`src/rtl/ddr3_wb_arbiter.sv`:
```
// ddr3_wb_arbiter: two-master pipelined Wishbone arbiter in front of the DDR3
// controller port. Master 0 is the CPU data path and master 1 is the
// framebuffer fetch engine.
// The grant is held for a whole bus cycle. Accepted-but-unanswered requests
// are counted so that every response goes back to the master that issued it.
// The port is only handed to the other master once the count has drained to 0.
// Build option: define WB_ARB_ROUND_ROBIN_EN to make simultaneous requests
// alternate between the masters. Without it, master 0 has fixed priority.
// Handshake: a request transfers on a cycle where s_stb_o=1 and s_stall_i=0.
// Each response (ack, err or rty) retires exactly one outstanding request.
module ddr3_wb_arbiter #(
    parameter int ADDRESS_WIDTH   = 32,
    parameter int DATA_WIDTH      = 32,
    parameter int MAX_OUTSTANDING = 4
) (
    input  logic                      clk_i,
    input  logic                      reset_i,
    input  logic                      m0_cyc_i,
    input  logic                      m0_stb_i,
    input  logic                      m0_we_i,
    input  logic [ADDRESS_WIDTH-1:0]  m0_addr_i,
    input  logic [DATA_WIDTH/8-1:0]   m0_sel_i,
    input  logic [DATA_WIDTH-1:0]     m0_wdata_i,
    output logic [DATA_WIDTH-1:0]     m0_rdata_o,
    output logic                      m0_ack_o,
    output logic                      m0_err_o,
    output logic                      m0_rty_o,
    output logic                      m0_stall_o,
    input  logic                      m1_cyc_i,
    input  logic                      m1_stb_i,
    input  logic                      m1_we_i,
    input  logic [ADDRESS_WIDTH-1:0]  m1_addr_i,
    input  logic [DATA_WIDTH/8-1:0]   m1_sel_i,
    input  logic [DATA_WIDTH-1:0]     m1_wdata_i,
    output logic [DATA_WIDTH-1:0]     m1_rdata_o,
    output logic                      m1_ack_o,
    output logic                      m1_err_o,
    output logic                      m1_rty_o,
    output logic                      m1_stall_o,
    output logic                      s_cyc_o,
    output logic                      s_stb_o,
    output logic                      s_we_o,
    output logic [ADDRESS_WIDTH-1:0]  s_addr_o,
    output logic [DATA_WIDTH/8-1:0]   s_sel_o,
    output logic [DATA_WIDTH-1:0]     s_wdata_o,
    input  logic [DATA_WIDTH-1:0]     s_rdata_i,
    input  logic                      s_ack_i,
    input  logic                      s_err_i,
    input  logic                      s_rty_i,
    input  logic                      s_stall_i
);

    localparam int CW = $clog2(MAX_OUTSTANDING + 1);
    localparam logic [CW-1:0] MAX_CNT = CW'(MAX_OUTSTANDING);

    typedef enum logic [1:0] {IDLE, GRANT, DRAIN} state_t;

    state_t          state_q, state_d;
    logic            owner_q, owner_d;
    logic            last_q, last_d;
    logic [CW-1:0]   cnt_q, cnt_d;

    logic own_cyc, own_stb, resp, full, live_resp, accept;

    // State, grant owner, last owner and outstanding count registers
    always_ff @(posedge clk_i) begin
        if (reset_i) begin
            state_q <= IDLE;
            owner_q <= 1'b0;
            last_q  <= 1'b1;
            cnt_q   <= '0;
        end else begin
            state_q <= state_d;
            owner_q <= owner_d;
            last_q  <= last_d;
            cnt_q   <= cnt_d;
        end
    end

    // Next state, arbitration, request/response steering and count update
    always_comb begin
        state_d    = state_q;
        owner_d    = owner_q;
        last_d     = last_q;
        cnt_d      = cnt_q;

        own_cyc    = owner_q ? m1_cyc_i : m0_cyc_i;
        own_stb    = owner_q ? m1_stb_i : m0_stb_i;
        resp       = s_ack_i | s_err_i | s_rty_i;
        full       = (cnt_q == MAX_CNT);
        // A response with nothing outstanding is a protocol error: it is dropped.
        live_resp  = resp & (cnt_q != '0);

        s_we_o     = owner_q ? m1_we_i    : m0_we_i;
        s_addr_o   = owner_q ? m1_addr_i  : m0_addr_i;
        s_sel_o    = owner_q ? m1_sel_i   : m0_sel_i;
        s_wdata_o  = owner_q ? m1_wdata_i : m0_wdata_i;
        s_cyc_o    = 1'b0;
        s_stb_o    = 1'b0;

        m0_stall_o = 1'b1;
        m1_stall_o = 1'b1;
        m0_ack_o   = 1'b0;
        m0_err_o   = 1'b0;
        m0_rty_o   = 1'b0;
        m1_ack_o   = 1'b0;
        m1_err_o   = 1'b0;
        m1_rty_o   = 1'b0;
        m0_rdata_o = '0;
        m1_rdata_o = '0;

        case (state_q)
            IDLE: begin
                if (m0_cyc_i | m1_cyc_i) begin
                    state_d = GRANT;
`ifdef WB_ARB_ROUND_ROBIN_EN
                    if (m0_cyc_i & m1_cyc_i) owner_d = ~last_q;
                    else                     owner_d = m1_cyc_i;
`else
                    owner_d = ~m0_cyc_i;
`endif
                end
            end
            GRANT: begin
                s_cyc_o = own_cyc;
                s_stb_o = own_cyc & own_stb & ~full;
                if (owner_q) begin
                    m1_stall_o = s_stall_i | full;
                    m1_ack_o   = s_ack_i & live_resp;
                    m1_err_o   = s_err_i & live_resp;
                    m1_rty_o   = s_rty_i & live_resp;
                    m1_rdata_o = s_rdata_i;
                end else begin
                    m0_stall_o = s_stall_i | full;
                    m0_ack_o   = s_ack_i & live_resp;
                    m0_err_o   = s_err_i & live_resp;
                    m0_rty_o   = s_rty_i & live_resp;
                    m0_rdata_o = s_rdata_i;
                end
                if (!own_cyc) begin
                    if (cnt_q == '0) begin
                        state_d = IDLE;
                        last_d  = owner_q;
                    end else begin
                        state_d = DRAIN;
                    end
                end
            end
            DRAIN: begin
                s_cyc_o = 1'b1;
            end
            default: state_d = IDLE;
        endcase

        accept = s_stb_o & ~s_stall_i;

        if (state_q != IDLE) begin
            case ({accept, live_resp})
                2'b10:   cnt_d = cnt_q + CW'(1);
                2'b01:   cnt_d = cnt_q - CW'(1);
                default: cnt_d = cnt_q;
            endcase
        end

        if (state_q == DRAIN && cnt_d == '0) begin
            state_d = IDLE;
            last_d  = owner_q;
        end
    end

endmodule

```
`config.mk`:
```
export PLATFORM = asap7
export DESIGN_NAME = ddr3_wb_arbiter
export DESIGN_NICKNAME = d
export VERILOG_FILES = /design/src/rtl/ddr3_wb_arbiter.sv
export SDC_FILE = /design/constraint.sdc
export NUM_CORES = 1
export LEC_CHECK = 0
export ABC_AREA = 1
export BUFFER_PORTS_ARGS = -buffer_cell BUFx4_ASAP7_75t_R
export CAP_MARGIN = 5
export CORE_ASPECT_RATIO = 1.5
export CORE_MARGIN = 1.5
export CORE_UTILIZATION = 34
export CORNER = BC
export CTS_CLUSTER_DIAMETER = 8
export DETAILED_ROUTE_END_ITERATION = 12
export PLACE_DENSITY = 0.81
export SLEW_MARGIN = 20
export SYNTH_ARGS = -nofsm -noshare
export SYNTH_HDL_FRONTEND = slang
export SYNTH_SLANG_ARGS = --single-unit
```
`constraint.sdc`:
```
# times in ps, capacitances in fF
create_clock -name clk_i -period 280 [get_ports clk_i]
set_input_delay 28 -clock clk_i [delete_from_list [all_inputs] [get_ports clk_i]]
set_output_delay 28 -clock clk_i [all_outputs]
set_load 10 [all_outputs]
```
==> metrics.sh <==
FAILED_CHECKS='negative setup slack'
WORST_STAGE_DELAY_ON_THE_CRITICAL_PATH_PS=56
CRIT_PATH_END='m0_err_o'
PLACEMENT.IO_BUFFERS=322
SYNTH_COMPOUND_AREA_SHARE_PCT=25.9
MAXCAPVIOLCOUNT=0
CRITICAL_PATH_BUF_INV_COUNT=3
FIRST_GLOBAL_VIAS=4125
CRIT_PATH_START='owner_q$_SDFFE_PP0P_'
MAIN_COMBINATIONAL_CELL_FAMILY_BY_AREA_AFTER_SYNTHESIS='simple AND/OR/NAND/NOR gates'
TIMING.CRITICAL_PATH.TO_TYPE='output pin'
MINIMUM_SETUP_SLACK_IN_THE_FINAL_DESIGN_PS=-1.62
SYNTH_SEQ_AREA_SHARE_PCT=5.84
YOSYS.CELL_COUNT.TOP_TYPE='AND2x2_ASAP7_75t_R'
YOSYS.AREA_SHARE.SIMPLE_PCT=56.7
YOSYS.AREA.TOP_TYPE_SHARE_PCT=21.0
INITIAL_CORE_UTILIZATION_PCT=34.7
SLEW_HEADROOM_PCT=42.6
SETUP.WORST_PATH.START_CLASS='flop'
HOLD_CLASS='in2reg'
PLACEDCELLCOUNT=708
SYNTH_TOP_FLOP_CELL='DFFHQNx1_ASAP7_75t_R'
DIE-AREA_UM2=155
TIGHTESTPINTRANSITION_PS=184
IO-PIN-COUNT=323
DIE_HEIGHT_UM=14.5
MAXIMUM_NUMBER_OF_PINS_ON_ONE_NET_BEFORE_GLOBAL_ROUTE_REPAIR=104
WP_DATA_ARRIVAL_PS=254
SETUP_VIOL_COUNT_FINAL=4
FINALMAXSLEWVIOLATIONS=0
SYNTH_XOR_XNOR_AREA_SHARE_PCT=0
PEAKVDDDROP_mV=4.49
DETAIL-ROUTE-ANTENNA-NETS=0
MAX_ROOT_SINK_BUFFERS=2
CTS_TREE='done'
WORST_SETUP_HOLD_PATH_CLK_SLEW_PS=10
TIMING.CRITICAL_PATH.CELLS='INVx4 > BUFx6f > NOR2x2 > AND3x1 > BUFx4'
PLACEMENT_ROWS=42
MAX_FREQ_MHz=3550
FF_TO_FF_START='owner_q$_SDFFE_PP0P_'
FINALCOREUTILIZATION_PCT=74.3
FINAL_CELL_COUNT_NO_FILL=714
YS.WARNINGS.COUNT=1
SYNTH-ASYNC-RESET-RATIO_PCT=0
MULTI_INPUT_AREA_UM2=25.0
OUTCOME='complete, but fails checks'
GRT_FIRST_PASS_WIRELENGTH_MM=2.52
CP_TOP_FAMILY='buffers and inverters'
SYNTH.TOP_CELLS.BY_AREA='AND2x2_ASAP7_75t_R (21%), AND3x1_ASAP7_75t_R (20%), AO21x1_ASAP7_75t_R (20%)'
TOTAL_ITERATIONS_OF_THE_FIRST_DETAILED_ROUTING_RUN=4
MIN_CLOCK_PERIOD_POST_ROUTE_PS=282
SYNTH_TOP_CELL_BY_AREA='AND2x2_ASAP7_75t_R'
WORST_SKEW_PAIR_LATENCY_PS=35
YOSYS_REGISTER_BITS=6
R2R.WORST_PATH.CELLS=14
CLOCKPOWERSHARE_PCT=4.8
TIMING.CRITICAL_PATH.SLOWEST_STAGE_CELL='DFFHQNx2_ASAP7_75t_R'
FIRST_ITERATION_DETAILED_ROUTING_DRC_COUNT=134
PROPORTION_OF_LAYOUT_CELLS_WITH_A_DRIVE_SUFFIX_ABOVE_1_PCT=65.9
DRC=0
DIE_WIDTH_UM=10.7
TOTAL_POWER_mW=0.919
HTREE_NUM_LEVELS=1
RSZ0062_AT_GRT='no'
CLOCK_SINK_TOTAL=6
SHARE_OF_SYNTHESIZED_CELL_AREA_IN_FULL_ADDER_HALF_ADDER_AND_MAJORITY_CELLS_PCT=0.682
NUMCTSBUFFERS=3
FLOW.AREA_GROWTH_FROM_SYNTHESIS_PCT=114
FIN_SKEW_PS=1.71
COMBPWRFRAC_PCT=90.2
CELLPOWERDENSITY_nW_PER_UM2=14300
DRT-VIAS-PER-INSTANCE=6.23
FINAL_LAYOUT_NET_COUNT=812
P_SWITCHING_mW=0.515
PRECTSSETUPSLACK_PS=22.5
NUMBER_OF_DISTINCT_LIBRARY_CELL_VARIANTS_IN_THE_GATE_LEVEL_NETLIST_AFTER_SYNTHESIS=19
ROUTED_WIRE_LENGTH_PER_INSTANCE_UM=2.56
FIN_TNS_SETUP_PS=-4.45
INTPOWER_mW=0.405
POWER.STATIC_LEAKAGE_nW=47.3
HOLDBUFCOUNTCTS=0
GLOBAL_ROUTE_OVERFLOW=0
FINAL_MIN_PERIOD_OVER_CLOCK_PERIOD_PCT=101
POST_SYNTH_INSTANCE_AREA_UM2=29.9
WORSTPATHREQUIRED_PS=252
SYNTH.CELLS.MOST_FREQUENT='AND2x2_ASAP7_75t_R (72), AND3x1_ASAP7_75t_R (70), AO21x1_ASAP7_75t_R (69), BUFx2_ASAP7_75t_R (29), NOR2x1_ASAP7_75t_R (21)'
DETAILROUTE.VIA_COUNT=4446
SWITCHING_SHARE_PCT=56.0
PATH_DEPTH=5
CORE_AREA_UM2=86.3
TIMING.REG2REG.SETUP_SLACK_PS=21
SYNTHESIS.AREA_PER_INSTANCE_UM2=0.0916
SYNTH_CELLS=327
POWER_FRAC_SEQ_PCT=5.1
HOLD_VIOL_FINAL=0
POST-DP-HPWL_MM=1.61
TIMING_WORST_SETUP_PATH_TYPE='reg2out'
FINAL.FILL_COUNT=497
NUM_ANTENNA_CELLS=0
WIRELENGTH_MM=1.83
GLOBALPLACE.CONGESTION=0.602
CP_MAX_FO=103
POSTSYNTHNETCOUNT=508
CLOCKROOTBUFFER='BUFx4_ASAP7_75t_R'
WORST_R2R_ENDPOINT='state_q[1]$_SDFFE_PP0P_'
REGISTER_AREA_UM2=1.76
GLOBALROUTETOTALUTIL_PCT=13.4
[metrics by stage]
| step | cell area [µm²] | hold WS, ps |
|---|---|---|
| final | 64.1 | 7.82 |
| after global routing | 64.1 | 7.46 |
| after CTS | 63.9 | 7.58 |
| after detailed placement | 63.5 | 43.4 |
| after global placement | 63.5 | 43.5 |
| after floorplan | 29.9 | 22.7 |
[worst min path at each step]
stage | endpoint | startpoint | slack (ps) | depth (start not counted)
5_1_grt | cnt_q[2]$_SDFF_PP0_ | reset_i | 7 | 2
2_1_floorplan | cnt_q[2]$_SDFF_PP0_ | reset_i | 23 | 1
6_report | cnt_q[2]$_SDFF_PP0_ | reset_i | 8 | 2
3_5_place_dp | cnt_q[2]$_SDFF_PP0_ | reset_i | 43 | 2
3_3_place_gp | cnt_q[2]$_SDFF_PP0_ | reset_i | 43 | 2
4_1_cts | cnt_q[2]$_SDFF_PP0_ | reset_i | 8 | 2
[state kept, by name (all words and copies together) (netlist names)]
signal   flops
state_q      2
cnt_q        3
owner_q      1
[cell usage in the layout (no fill, tap or decap)]
cell type | synthesis | routed
INVx4_ASAP7_75t_R | 1 | 1
NOR3x1_ASAP7_75t_R | 2 | 2
NOR2x1_ASAP7_75t_R | 21 | 20
AND2x2_ASAP7_75t_R | 72 | 72
INVx2_ASAP7_75t_R | 1 | 1
INVx1_ASAP7_75t_R | 16 | 16
BUFx4_ASAP7_75t_R | 0 | 325
NAND2x1_ASAP7_75t_R | 15 | 15
OA21x2_ASAP7_75t_R | 2 | 2
OA211x2_ASAP7_75t_R | 1 | 1
NOR2x2_ASAP7_75t_R | 0 | 1
AO21x1_ASAP7_75t_R | 69 | 69
AND3x1_ASAP7_75t_R | 70 | 70
NAND3x1_ASAP7_75t_R | 5 | 5
AOI21x1_ASAP7_75t_R | 6 | 6
DFFHQNx1_ASAP7_75t_R | 6 | 5
NAND2x2_ASAP7_75t_R | 2 | 2
BUFx2_ASAP7_75t_R | 29 | 1
OAI21x1_ASAP7_75t_R | 6 | 6
DFFHQNx2_ASAP7_75t_R | 0 | 1
BUFx6f_ASAP7_75t_R | 2 | 2
FAx1_ASAP7_75t_R | 1 | 1
BUFx3_ASAP7_75t_R | 0 | 6
[routing by layer]
| layer | vias to the layer above | GRT usage [%] | wire length [µm] |
|---|---|---|---|
| M1 | 1697 | - | - |
| M2 | 2122 | 22.5 | 510 |
| M3 | 435 | 25.9 | 787 |
| M4 | 192 | 9.75 | 311 |
| M5 | 0 | 7.87 | 215 |
| M6 | 0 | 0 | 0 |
| M7 | - | 0 | 0 |
[power groups by stage]
stage / sequential [mW] / clock [mW] / combinational, mW
after floorplan: 0.0464 / 0 / 0.564
after global placement: 0.0481 / 0 / 0.821
after CTS: 0.0476 / 0.0443 / 0.825
after global routing: 0.0469 / 0.0463 / 0.849
after detailed placement: 0.0483 / 0 / 0.824
final: 0.0465 / 0.0439 / 0.829
[final cells by class]
type / instances / area share (%)
clock buffers: 4 / 0.591
well taps: 84 / 3.82
multi-input cells: 272 / 39.0
inverters: 18 / 1.32
repair buffers: 330 / 52.5
flip-flops and latches: 6 / 2.75
[kinds of logic (layout without fill, tap and decap cells)]
logic type               count (synthesis)  count (layout)
AND/OR/NAND/NOR                        187             187
adder cells (fa/ha/maj)                  1               1
flip-flops                               6               6
AO/OA/AOI/OAI                           84              84
buffers and inverters                   49             352
[timing repair]
| item | in CTS | in global routing |
|---|---|---|
| setup endpoints to repair | 0 | 19 |
| setup buffers | 0 | 2 |
| gates resized for setup | 0 | 1 |
(Power assumes the default switching activity.)
